`config.mk`:
```
export PLATFORM = asap7
export DESIGN_NAME = serial_word_tx
export DESIGN_NICKNAME = d
export VERILOG_FILES = /design/src/rtl/serial_word_tx.sv
export SDC_FILE = /design/constraint.sdc
export NUM_CORES = 1
export LEC_CHECK = 0
export BUFFER_PORTS_ARGS = -buffer_cell BUFx2_ASAP7_75t_R
export CAP_MARGIN = 20
export CORE_UTILIZATION = 50
export CORNER = TC
export CTS_CLUSTER_SIZE = 12
export DETAILED_ROUTE_END_ITERATION = 8
export PLACE_DENSITY = 0.76
export SYNTH_ARGS = -nofsm -noshare
export SYNTH_HDL_FRONTEND = slang
export SYNTH_SLANG_ARGS = --single-unit
```
`constraint.sdc`:
```
# times in ps, capacitances in fF
create_clock -name clk -period 425 [get_ports clk]
set_input_delay 42.5 -clock clk [delete_from_list [all_inputs] [get_ports clk]]
set_output_delay 42.5 -clock clk [all_outputs]
set_load 0.5 [all_outputs]
```
`src/rtl/serial_word_tx.sv`:
```
// serial_word_tx: sends parallel words MSB first to the MBED over a
// four-phase data_ready/data_ack bit handshake, with setup hold-off and
// per-edge timeout.
`timescale 1ns/1ps
module serial_word_tx #(
    parameter int unsigned WIDTH          = 10,
    parameter int unsigned SETUP_CYCLES   = 4,
    parameter int unsigned TIMEOUT_CYCLES = 50000
) (
    input  logic             clk,
    input  logic             reset,
    input  logic             word_valid,
    input  logic [WIDTH-1:0] word_in,
    output logic             word_ready,
    input  logic             data_ack,
    output logic             data_bit,
    output logic             data_ready,
    output logic             busy,
    output logic             done,
    output logic             timeout_err
);

    localparam int unsigned BW = $clog2(WIDTH + 1);
    localparam int unsigned SW = (SETUP_CYCLES > 1) ? $clog2(SETUP_CYCLES) : 1;
    localparam int unsigned TW = (TIMEOUT_CYCLES > 0) ? $clog2(TIMEOUT_CYCLES + 1) : 1;

    localparam logic [BW-1:0] BIT_LAST   = BW'(WIDTH - 1);
    localparam logic [SW-1:0] SETUP_LAST = SW'(SETUP_CYCLES - 1);
    localparam logic [TW-1:0] TO_LAST    = TW'(TIMEOUT_CYCLES - 1);
    localparam bit            TO_EN      = (TIMEOUT_CYCLES != 0);

    typedef enum logic [1:0] {
        IDLE,
        SETUP,
        WAIT_HI,
        WAIT_LO
    } state_t;

    state_t           state_q;
    logic [WIDTH-1:0] sh_q;
    logic [BW-1:0]    bit_cnt_q;
    logic [SW-1:0]    setup_cnt_q;
    logic [TW-1:0]    to_cnt_q;
    logic             ack_meta_q;
    logic             ack_s_q;
    logic             data_bit_q;
    logic             data_ready_q;
    logic             done_q;
    logic             timeout_err_q;

    logic [WIDTH-1:0] sh_next_d;
    logic [TW-1:0]    to_cnt_d;
    logic             waiting;
    logic             to_abort;

    // Next shift value, timeout increment, and whether the current cycle is
    // spent blocked on an ack edge (the only time the timeout advances).
    always_comb begin
        sh_next_d = sh_q << 1;
        to_cnt_d  = to_cnt_q + 1'b1;
        waiting   = ((state_q == SETUP) && (setup_cnt_q == SETUP_LAST) && ack_s_q) ||
                    ((state_q == WAIT_HI) && !ack_s_q) ||
                    ((state_q == WAIT_LO) && ack_s_q);
        to_abort  = TO_EN && waiting && (to_cnt_q == TO_LAST);
    end

    // Two-flop synchronizer for the asynchronous MBED acknowledge.
    always_ff @(posedge clk) begin
        if (reset) begin
            ack_meta_q <= 1'b0;
            ack_s_q    <= 1'b0;
        end else begin
            ack_meta_q <= data_ack;
            ack_s_q    <= ack_meta_q;
        end
    end

    // Handshake FSM; data_bit only moves on entry to SETUP or IDLE.
    always_ff @(posedge clk) begin
        if (reset) begin
            state_q       <= IDLE;
            sh_q          <= '0;
            bit_cnt_q     <= '0;
            setup_cnt_q   <= '0;
            to_cnt_q      <= '0;
            data_bit_q    <= 1'b0;
            data_ready_q  <= 1'b0;
            done_q        <= 1'b0;
            timeout_err_q <= 1'b0;
        end else begin
            done_q        <= 1'b0;
            timeout_err_q <= 1'b0;
            if (to_abort) begin
                // Abandon the word from whichever blocked state we are in.
                state_q       <= IDLE;
                data_ready_q  <= 1'b0;
                data_bit_q    <= 1'b0;
                to_cnt_q      <= '0;
                timeout_err_q <= 1'b1;
            end else begin
                if (waiting) begin
                    to_cnt_q <= to_cnt_d;
                end
                case (state_q)
                    IDLE: begin
                        if (word_valid) begin
                            sh_q        <= word_in;
                            bit_cnt_q   <= '0;
                            setup_cnt_q <= '0;
                            to_cnt_q    <= '0;
                            data_bit_q  <= word_in[WIDTH-1];
                            state_q     <= SETUP;
                        end
                    end
                    SETUP: begin
                        if (setup_cnt_q != SETUP_LAST) begin
                            setup_cnt_q <= setup_cnt_q + 1'b1;
                        end else if (!ack_s_q) begin
                            data_ready_q <= 1'b1;
                            to_cnt_q     <= '0;
                            state_q      <= WAIT_HI;
                        end
                    end
                    WAIT_HI: begin
                        if (ack_s_q) begin
                            data_ready_q <= 1'b0;
                            to_cnt_q     <= '0;
                            state_q      <= WAIT_LO;
                        end
                    end
                    WAIT_LO: begin
                        if (!ack_s_q) begin
                            bit_cnt_q <= bit_cnt_q + 1'b1;
                            to_cnt_q  <= '0;
                            if (bit_cnt_q == BIT_LAST) begin
                                data_bit_q <= 1'b0;
                                done_q     <= 1'b1;
                                state_q    <= IDLE;
                            end else begin
                                sh_q        <= sh_next_d;
                                data_bit_q  <= sh_next_d[WIDTH-1];
                                setup_cnt_q <= '0;
                                state_q     <= SETUP;
                            end
                        end
                    end
                    default: state_q <= IDLE;
                endcase
            end
        end
    end

    assign word_ready  = (state_q == IDLE) && !reset;
    assign busy        = (state_q != IDLE);
    assign data_bit    = data_bit_q;
    assign data_ready  = data_ready_q;
    assign done        = done_q;
    assign timeout_err = timeout_err_q;

endmodule

```
==> reports/metrics.yaml, run 1 <==
clock_tree.root_cell: "BUFx2"
grt_overflow: 0
worstSetupPathType: "reg -> reg"
rr_worst_depth: 5
tightest_slew_ps: 143
grt_pass1_wl_um: 735
critPathBufInv: 0
hold_depth: 2
max-cap-violations: 0
grt_setup_unrepaired: "no"
portBuffers: 19
setup_viol: 0
crit_slowest_cell: "DFFHQNx1"
finalWeightedCongestion: 0.516
core.rowCount: 27
finalWirelength_um: 436
synth_warnings: 1
worstSetupStartpointType: "flop"
skew_ps: 6.71
syn-num-nets: 231
crit_required_ps: 465
track_usage: 0.0635
max_stage_delay_ps: 98
n_fill_cell: 294
synth-seq-cells: 39
finalCritPeriodShare: 0.751
fin_tns_setup_ps: 0
arrival_ps: 360
cp-end-kind: "flop"
clkLatencyLatePin_ps: 55
clk_path_buf_depth: 2
drv_slew: 0
grt_max_degree: 19
ys_seq_area_frac: 0.404
clock_sinks: 39
worst-path-stages: 5
status: "finished, final reports clean"
drtIter0Drc: 54
die_h_um: 9.50
relSlewSlack: 0.554
hold_viol_final: 0
cts_max_level: 2
syn-cell-area_um2: 28.1
cts_setup_buffers: 0
dp_hpwl_um: 320
wl_per_cell_um: 1.51
period_needed_ps: 319
ant_nets: 0
whs_ps: 6.61
dr_total_vias: 1865
initial_core_util: 0.518
finalNetCount: 247
cp_top_family: "simple AND/OR/NAND/NOR gates"
synth_top_cell_by_area: "DFFHQNx1"
cts_buffers: 5
crit_fanout: 16
powerDensity_nw_per_um2: 9310
coreArea_um2: 54.3
cts_tree: "done"
syn-instance-count: 217
fin_util: 0.578
dr.pass1.iters: 2
fmax_ghz: 3.13
synth_area_leaders: "DFFHQNx1 (40%), NAND2x1 (6.5%), OA211x2 (5.4%)"
drc_errors: 0
leakage_nw: 26.6
antenna_cells: 0
dieArea_um2: 90.2
path_clk_slew_ps: 39
hold_path_class: "in -> reg"
syn_avg_cell_area_um2: 0.130
synthDistinctLibCells: 29
area_delta_synth_final_pct: 11.7
ir_drop_uv: 2370
num_io_pins: 20
synth_top_area_share: 0.404
grt_pass1_vias: 1718
die_w_um: 9.50
drive_gt1_frac: 0.321
crit_path_cell_trace: "XOR2x2 > OAI21x1 > AO31x2 > NOR2x1 > AND3x2"
avgViaCountPerCell: 6.48
[final cells by class]
type / count / area, um2 / share of cell area
Multi-Input combinational cell: 146 / 15.0 / 0.477
Clock buffer: 8 / 1.08 / 0.0344
Timing Repair Buffer: 20 / 1.46 / 0.0464
Tap cell: 54 / 1.57 / 0.0501
Sequential cell: 39 / 11.4 / 0.362
Inverter: 21 / 0.933 / 0.0297
[cell usage after synthesis]
cell type	number
AO31x2	1
NAND2x1	21
AO21x1	12
OR2x2	3
BUFx2	9
INVx1	20
AO22x1	1
INVx2	1
AND4x1	2
OR4x2	1
AND2x2	10
AND3x1	13
AND3x2	2
AND5x1	3
OR4x1	12
OR5x1	1
OA211x2	13
XOR2x2	4
BUFx3	2
AOI221x1	1
OAI21x1	4
OA21x2	5
OR3x1	9
AOI21x1	4
AND2x4	2
DFFHQNx1	39
NOR3x1	1
NOR2x1	16
XNOR2x2	5
[logic make-up after synthesis]
logic type / synth area share
buffers and inverters: 0.0627
flip-flops: 0.404
AO/OA/AOI/OAI: 0.163
XOR/XNOR: 0.0513
AND/OR/NAND/NOR: 0.319
[timing repair]
action                     4_1_cts  5_1_grt
gates resized for setup          0        0
hold buffers                     1        0
hold endpoints to repair         1        0
setup endpoints to repair        0        0
[worst register-to-register path: stages (launching register included)]
cell	delay, ps
DFFHQNx1	98
XOR2x2	55
OAI21x1	18
AO31x2	29
NOR2x1	55
AND3x2	50
[per-layer routing]
metal	track usage	routed length (um)	share of wire	up-vias
M1	-	-	-	775
M2	0.157	190	0.44	973
M3	0.111	191	0.44	99
M4	0.0234	39	0.089	18
M5	0.0211	15	0.034	0
M6	0	0	0	0
M7	0	0	0	-
[state kept, by name, indices dropped and copies added, names as in the netlist]
name         count
state_q          2
ack_s_q          1
done             1
sh_q             9
setup_cnt_q      2
ack_meta_q       1
bit_cnt_q        4
to_cnt_q        16
data_ready       1
timeout_err      1
data_bit         1
[worst paths after layout]
check	startpoint	endpoint	slack, ps
worst max-delay path	state_q[0]	to_cnt_q[14]	106
worst min-delay path	reset	ack_s_q	7
worst max register to register	state_q[0]	to_cnt_q[14]	106
worst min register to register	ack_meta_q	ack_s_q	49
[per-stage QoR]
stage | worst slack (ps) | cell area, um2 | instances | total power, mW
floorplan | 129 | 28.1 | 217 | 0.207
global placement | 118 | 30.3 | 279 | 0.212
detailed placement | 114 | 30.3 | 279 | 0.213
CTS | 107 | 31.4 | 288 | 0.293
global route | 97.2 | 31.4 | 288 | 0.300
finish | 106 | 31.4 | 288 | 0.292
[where the power goes]
part | internal, mW | switching (mW) | total, mW
logic | 0.0325 | 0.0363 | 0.0688
registers | 0.126 | 0.0139 | 0.140
clock network | 0.0473 | 0.0364 | 0.0837
total | 0.206 | 0.0865 | 0.292
[cell usage in the layout, fill, tap and decap left out, types with 2 or more instances in the layout]
cell type,instances
AND2x2,10
XNOR2x2,5
OR3x1,9
OAI21x1,4
NOR2x1,16
OA21x2,5
INVx1,20
DFFHQNx1,39
AOI21x1,4
NAND2x1,21
AND3x2,2
OA211x2,13
AO21x1,12
OR2x2,3
AND4x1,2
XOR2x2,4
AND5x1,3
BUFx2,26
AND2x4,2
OR4x1,12
AND3x1,13
(Power assumes the default switching activity.)
==> run 2: changes to the inputs <==
--- a/config.mk
+++ b/config.mk
@@ -11,7 +11,7 @@
 export CORNER = TC
 export CTS_CLUSTER_SIZE = 12
 export DETAILED_ROUTE_END_ITERATION = 8
-export PLACE_DENSITY = 0.76
+export PLACE_DENSITY = 0.78
 export SYNTH_ARGS = -nofsm -noshare
 export SYNTH_HDL_FRONTEND = slang
 export SYNTH_SLANG_ARGS = --single-unit
==> constraint.sdc (replaced) <==
# times in ps, capacitances in fF
create_clock -name clk -period 280 [get_ports clk]
set_input_delay 28 -clock clk [delete_from_list [all_inputs] [get_ports clk]]
set_output_delay 28 -clock clk [all_outputs]
set_load 0.5 [all_outputs]
==> run 2 against run 1 <==
  * Combinational power grew 89%
  * Design area rose by 5.4%
  * Clock power shrank 15%
  * Sequential share of layout area down 1.8 points
  * Global-route usage is 0.40 points higher
  * Non-clock buffer count increased by 24
==> reports/metrics.yaml, run 2 (synthesis gave the netlist of run 1 again) <==
status: "finished, final reports clean"  # unchanged
grt_pass1_vias: 1942  # was 1,718
comb_power_share: 0.320  # was 0.235
busiest_layer: "M3"  # was M2
path_clk_slew_ps: 33  # was 39 ps
setup_viol: 0  # unchanged
core.rowCount: 27  # unchanged
dp_hpwl_um: 346  # was 320 um
grt_max_degree: 19  # unchanged
tightest_slew_ps: 74.3  # was 143 ps
grt_pass1_wl_um: 783  # was 735 um
num_io_pins: 20  # unchanged
coreArea_um2: 54.3  # unchanged
ir_drop_uv: 2500  # was 2370 uV
cts_tree: "done"  # unchanged
antenna_cells: 0  # unchanged
portBuffers: 19  # unchanged
drtIter0Drc: 33  # was 54
sw_frac_of_total: 0.316  # was 0.296
clk_path_buf_depth: 2  # unchanged
wl_per_cell_um: 1.47  # was 1.51 um
clkLatencyLatePin_ps: 52  # was 55 ps
route.m4.wl_um: 35  # was 39 um
layout.cells.non_filler: 310  # was 288
reg.largest.list: "to_cnt_q (16), sh_q (9), bit_cnt_q (4)"  # unchanged
cts_max_level: 2  # unchanged
critPathLaunch: "to_cnt_q[3]"  # was state_q[0]
regMostFlops: "to_cnt_q"  # unchanged
period_needed_ps: 278  # was 319 ps
ant_nets: 0  # unchanged
finalCritPeriodShare: 0.994  # was 0.751
skew_ps: 4.80  # was 6.71 ps
worst_slack_ps: 1.62  # was 106 ps
m2Wirelength_um: 174  # was 190 um
grt_overflow: 0  # unchanged
clockPowerShare: 0.174  # was 0.286
total_power_uw: 406  # was 292 uW
largest_register_ffs: 16  # unchanged
area_delta_synth_final_pct: 17.7  # was 11.7%
finalWeightedCongestion: 0.533  # was 0.516
die_w_um: 9.50  # unchanged
netSwitchingPower_uw: 128  # was 86.5 uW
crit_required_ps: 320  # was 465 ps
drc_errors: 0  # unchanged
grt_setup_unrepaired: "yes"  # was no
grt_util_m3: 0.142  # was 0.111
crit_fanout: 5  # was 16
power.share.sequential: 0.506  # was 0.478
relSlewSlack: 0.768  # was 0.554
m4_usage: 0.0207  # was 0.0234
clock_sinks: 39  # unchanged
dp_slack_ps: -2.10  # was 114 ps
cp-end-kind: "flop"  # unchanged
finalWirelength_um: 455  # was 436 um
worstSetupPathType: "reg -> reg"  # unchanged
placed_area_um2: 31.8  # was 30.3 um2
worstSetupStartpointType: "flop"  # unchanged
max-cap-violations: 0  # unchanged
internal-power_uw: 278  # was 206 uW
dr.pass1.iters: 4  # was 2
track_usage: 0.0675  # was 0.0635
dp_cells: 295  # was 279
final_cell_mix: "DFFHQNx1 (38), BUFx2 (27), NAND2x1 (21)"  # was DFFHQNx1 (39), BUFx2 (26), NAND2x1 (21)
avgViaCountPerCell: 6.30  # was 6.48
layout_commonest_cell: "DFFHQNx1"  # unchanged
min_from: "data_ack"  # was reset
leakage_nw: 30.4  # was 26.6 nW
dr_total_vias: 1953  # was 1,865
hold_path_class: "in -> reg"  # unchanged
arrival_ps: 318  # was 360 ps
whs_ps: 9.24  # was 6.61 ps
powerDensity_nw_per_um2: 12300  # was 9310 nW/um2
drv_slew: 0  # unchanged
stdcell_area_um2: 33.1  # was 31.4 um2
drive_gt1_frac: 0.383  # was 0.321
wl_m3_um: 221  # was 191 um
seqCellArea_um2: 11.4  # about the same
cts_buffers: 5  # unchanged
fmax_ghz: 3.59  # was 3.13 GHz
die_h_um: 9.50  # unchanged
initial_core_util: 0.518  # unchanged
rr_startpoint: "to_cnt_q[3]"  # was state_q[0]
clock_tree.root_cell: "BUFx2"  # unchanged
multi_input_area_um2: 15.0  # unchanged
hold_viol_final: 0  # unchanged
m2_usage: 0.137  # was 0.157
n_fill_cell: 286  # was 294
dieArea_um2: 90.2  # unchanged
finalNetCount: 271  # was 247
[run 2: worst max-delay path: stages, from the launching register on]
cell      delay (ps)
DFFHQNx1          59
OR4x1             48
OR5x1             52
BUFx6f            25
OR3x1             30
XOR2x2            33
AND2x2            20
[run 2: area by class of cell]
cell class / instances / area share
clock buffer: 6 / 0.0132
timing repair buffer: 44 / 0.114
multi-input combinational: 146 / 0.453
inverter: 21 / 0.0282
tap: 54 / 0.0476
sequential: 39 / 0.344
[run 2: metal layers]
metal	part of all wire	vias up
M7	0	-
M6	0	0
M5	0.051	0
M4	0.077	23
M3	0.49	82
M2	0.38	1027
M1	-	821
[run 2: power by group through the flow]
stage	clock network, mW	registers (mW)	logic, mW
floorplan	0	0.212	0.102
global placement	0	0.213	0.128
detailed placement	0	0.213	0.129
CTS	0.0720	0.205	0.130
global route	0.0759	0.206	0.137
finish	0.0708	0.205	0.130
[run 2: repair_timing]
| item | CTS | global route |
|---|---|---|
| hold endpoints to repair | 3 | 0 |
| gates resized for setup | 0 | 1 |
| hold buffers | 2 | 0 |
| gates cloned | 0 | 0 |
| pin swaps | 9 | 2 |
| setup endpoints to repair | 1 | 5 |
| setup buffers | 3 | 4 |
[run 2: metrics by stage]
| stage | utilization | setup TNS [ps] |
|---|---|---|
| floorplan | - | -7.82 |
| global placement | 0.586 | 0 |
| detailed placement | 0.586 | -2.10 |
| CTS | 0.603 | -6.56 |
| global route | 0.609 | -10.5 |
| finish | 0.609 | 0 |
[run 2: path summary, 6_finish.rpt]
| kind | endpoint | slack (ps) | cells after the start |
|---|---|---|---|
| worst max-delay path | to_cnt_q[12] | 2 | 6 |
| worst min-delay path | ack_meta_q | 9 | 3 |
| worst max register to register | to_cnt_q[12] | 2 | 6 |
| worst min register to register | ack_s_q | 48 | 1 |
==> run 3: changes to the inputs <==
--- a/config.mk
+++ b/config.mk
@@ -11,7 +11,7 @@
 export CORNER = TC
 export CTS_CLUSTER_SIZE = 12
 export DETAILED_ROUTE_END_ITERATION = 8
-export PLACE_DENSITY = 0.78
+export PLACE_DENSITY_LB_ADDON = 0.08
 export SYNTH_ARGS = -nofsm -noshare
 export SYNTH_HDL_FRONTEND = slang
 export SYNTH_SLANG_ARGS = --single-unit
==> run 3 against run 2 <==
  * The run now ends with negative setup slack unresolved
  * Final cell count fell by 0.32%
  * Utilization down 0.16 points
  * Die area did not move
  * Fmax decreased by 2.1%
  * Critical endpoint is now to_cnt_q[13]
  * Highest routed layer unchanged
==> reports/metrics.yaml, run 3 (synthesis gave the netlist of run 1 again) <==
relSlewSlack: 0.785  # was 0.768
cts_resized: 0  # unchanged
regMostFlops: "to_cnt_q"  # unchanged
crit_top_cell: "OR4x1"
drive_gt1_frac: 0.376  # was 0.383
crit_slowest_cell: "DFFHQNx1"  # unchanged
total_power_uw: 431  # was 406 uW
clkLatencyLatePin_ps: 55  # was 52 ps
hold_viol_final: 0  # unchanged
finalCritPeriodShare: 1.02  # was 0.994
cp-endpoint: "to_cnt_q[13]"  # was to_cnt_q[12]
crit_fanout: 7  # was 5
grt_pass1_wl_um: 805  # was 783 um
final_cell_mix: "DFFHQNx1 (39), BUFx2 (27), NAND2x1 (21)"  # was DFFHQNx1 (38), BUFx2 (27), NAND2x1 (21)
critPathLaunch: "to_cnt_q[1]"  # was to_cnt_q[3]
layout_commonest_cell: "DFFHQNx1"  # unchanged
violations: "negative setup slack"
dr.pass1.iters: 4  # unchanged
cts_max_level: 2  # unchanged
clock_sinks: 39  # unchanged
rr_startpoint: "to_cnt_q[1]"  # was to_cnt_q[3]
worstSetupPathType: "reg -> reg"  # unchanged
core.rowCount: 27  # unchanged
grt_max_degree: 19  # unchanged
avgViaCountPerCell: 6.37  # was 6.30
finalNetCount: 268  # was 271
fin_util: 0.608  # was 0.609
path_clk_slew_ps: 38  # was 33 ps
n_fill_cell: 293  # was 286
leakage_nw: 29.7  # was 30.4 nW
hold_path_class: "in -> reg"  # unchanged
grt_pass1_vias: 1929  # was 1,942
die_h_um: 9.50  # unchanged
cts_buffers: 5  # unchanged
r2r_end: "to_cnt_q[13]"  # was to_cnt_q[12]
route.m4.wl_um: 32  # was 35 um
area_delta_synth_final_pct: 17.4  # was 17.7%
dieArea_um2: 90.2  # unchanged
num_io_pins: 20  # unchanged
cp-end-kind: "flop"  # unchanged
worst-path-stages: 5  # was 6
ir_drop_uv: 2190  # was 2500 uV
die_w_um: 9.50  # unchanged
cts_tree: "done"  # unchanged
min_from: "word_in[0]"  # was data_ack
m2Wirelength_um: 184  # was 174 um
dr_total_vias: 1967  # was 1,953
tightest_slew_ps: 68.7  # was 74.3 ps
grt_overflow: 0  # unchanged
initial_core_util: 0.518  # unchanged
wl_per_cell_um: 1.59  # was 1.47 um
finalWeightedCongestion: 0.542  # was 0.533
grt_setup_unrepaired: "yes"  # unchanged
whs_ps: 5.57  # was 9.24 ps
fmax_ghz: 3.52  # was 3.59 GHz
cp_top_family: "simple AND/OR/NAND/NOR gates"  # unchanged
critPathBufInv: 0  # was 1
drtIter0Drc: 54  # was 33
stdcell_area_um2: 33.0  # was 33.1 um2
dp_hpwl_um: 371  # was 346 um
reg.largest.list: "to_cnt_q (16), sh_q (9), bit_cnt_q (4)"  # unchanged
wl_m3_um: 258  # was 221 um
track_usage: 0.0695  # was 0.0675
placed_area_um2: 31.9  # was 31.8 um2
clock_tree.root_cell: "BUFx2"  # unchanged
portBuffers: 19  # unchanged
skew_ps: 6.25  # was 4.80 ps
antenna_cells: 0  # unchanged
setup_viol: 1  # was 0
period_needed_ps: 284  # was 278 ps
coreArea_um2: 54.3  # unchanged
crit_required_ps: 324  # was 320 ps
r2r_setup_slack_ps: -4  # was 2 ps
dp_slack_ps: 0.480  # was -2.10 ps
status: "complete, but fails checks"  # was finished, final reports clean
worstSetupStartpointType: "flop"  # unchanged
crit_path_cell_trace: "OR4x1 > OR5x1 > OR4x1 > XOR2x2 > AND2x4"  # was OR4x1 > OR5x1 > BUFx6f > OR3x1 > XOR2x2 > AND2x2
drv_slew: 0  # unchanged
max-cap-violations: 0  # unchanged
largest_register_ffs: 16  # unchanged
finalWirelength_um: 490  # was 455 um
worst_slack_ps: -4.46  # was 1.62 ps
clk_path_buf_depth: 2  # unchanged
max_stage_delay_ps: 61  # was 59 ps
ant_nets: 0  # unchanged
rr_worst_depth: 5  # was 6
arrival_ps: 329  # was 318 ps
powerDensity_nw_per_um2: 13100  # was 12,300 nW/um2
drc_errors: 0  # unchanged
==> run 3: cell count changes in the layout (fill, tap and decap cells not counted) <==
cell and delta:
BUFx10 +1, BUFx3 -2, BUFx4f +1, BUFx6f -2, DFFHQNx1 +1, DFFHQNx2 -1, INVx3 +1
==> run 3: per-stage QoR <==
step,TNS [ps],cells
after detailed placement,0,296
after floorplan,-7.82,217
after global routing,-13.0,309
final,-4.46,309
after global placement,0,296
after CTS,-5.43,306
==> run 3: routing by layer <==
metal  part of all wire  global-route usage  vias up
M1                    -                   -      817
M2                 0.38               0.140     1044
M3                 0.53               0.150       88
M4                0.065              0.0198       18
M5                0.031              0.0250        0
M6                    0                   0        0
M7                    0                   0        -
==> run 3: repair_timing <==
item / 4_1_cts / 5_1_grt
setup endpoints to repair: 1 / 4
hold buffers: 2 / 1
setup buffers: 0 / 2
pin swaps: 0 / 0
hold endpoints to repair: 3 / 1
==> run 3: where the power goes <==
group,switching (mW),internal [mW],total [mW]
logic,0.0662,0.0631,0.129
clock network,0.0551,0.0410,0.0962
registers,0.0146,0.191,0.206
total,0.136,0.295,0.431
==> run 3: worst reg2reg max path, delay by kind of cell, from the launching register on <==
kind / cells / stage delay, ps
flops: 1 / 61
simple gates: 4 / 177
xor+xnor: 1 / 38
==> run 3: worst min path at each step <==
stage / end / depth (start not counted)
detailed placement: ack_meta_q / 2
global placement: ack_meta_q / 2
global route: sh_q[0] / 3
CTS: ack_meta_q / 3
floorplan: ack_meta_q / 1
finish: sh_q[0] / 3
==> run 3: cell type report <==
cell class                      instances  area [um2]  share of cell area
Multi-Input combinational cell        146        15.0               0.454
Inverter                               21       0.933              0.0283
Clock inverter                          1      0.0729             0.00221
Clock buffer                            7       0.685              0.0208
Timing Repair Buffer                   41        3.38               0.102
Sequential cell                        39        11.4               0.345
Tap cell                               54        1.57              0.0477
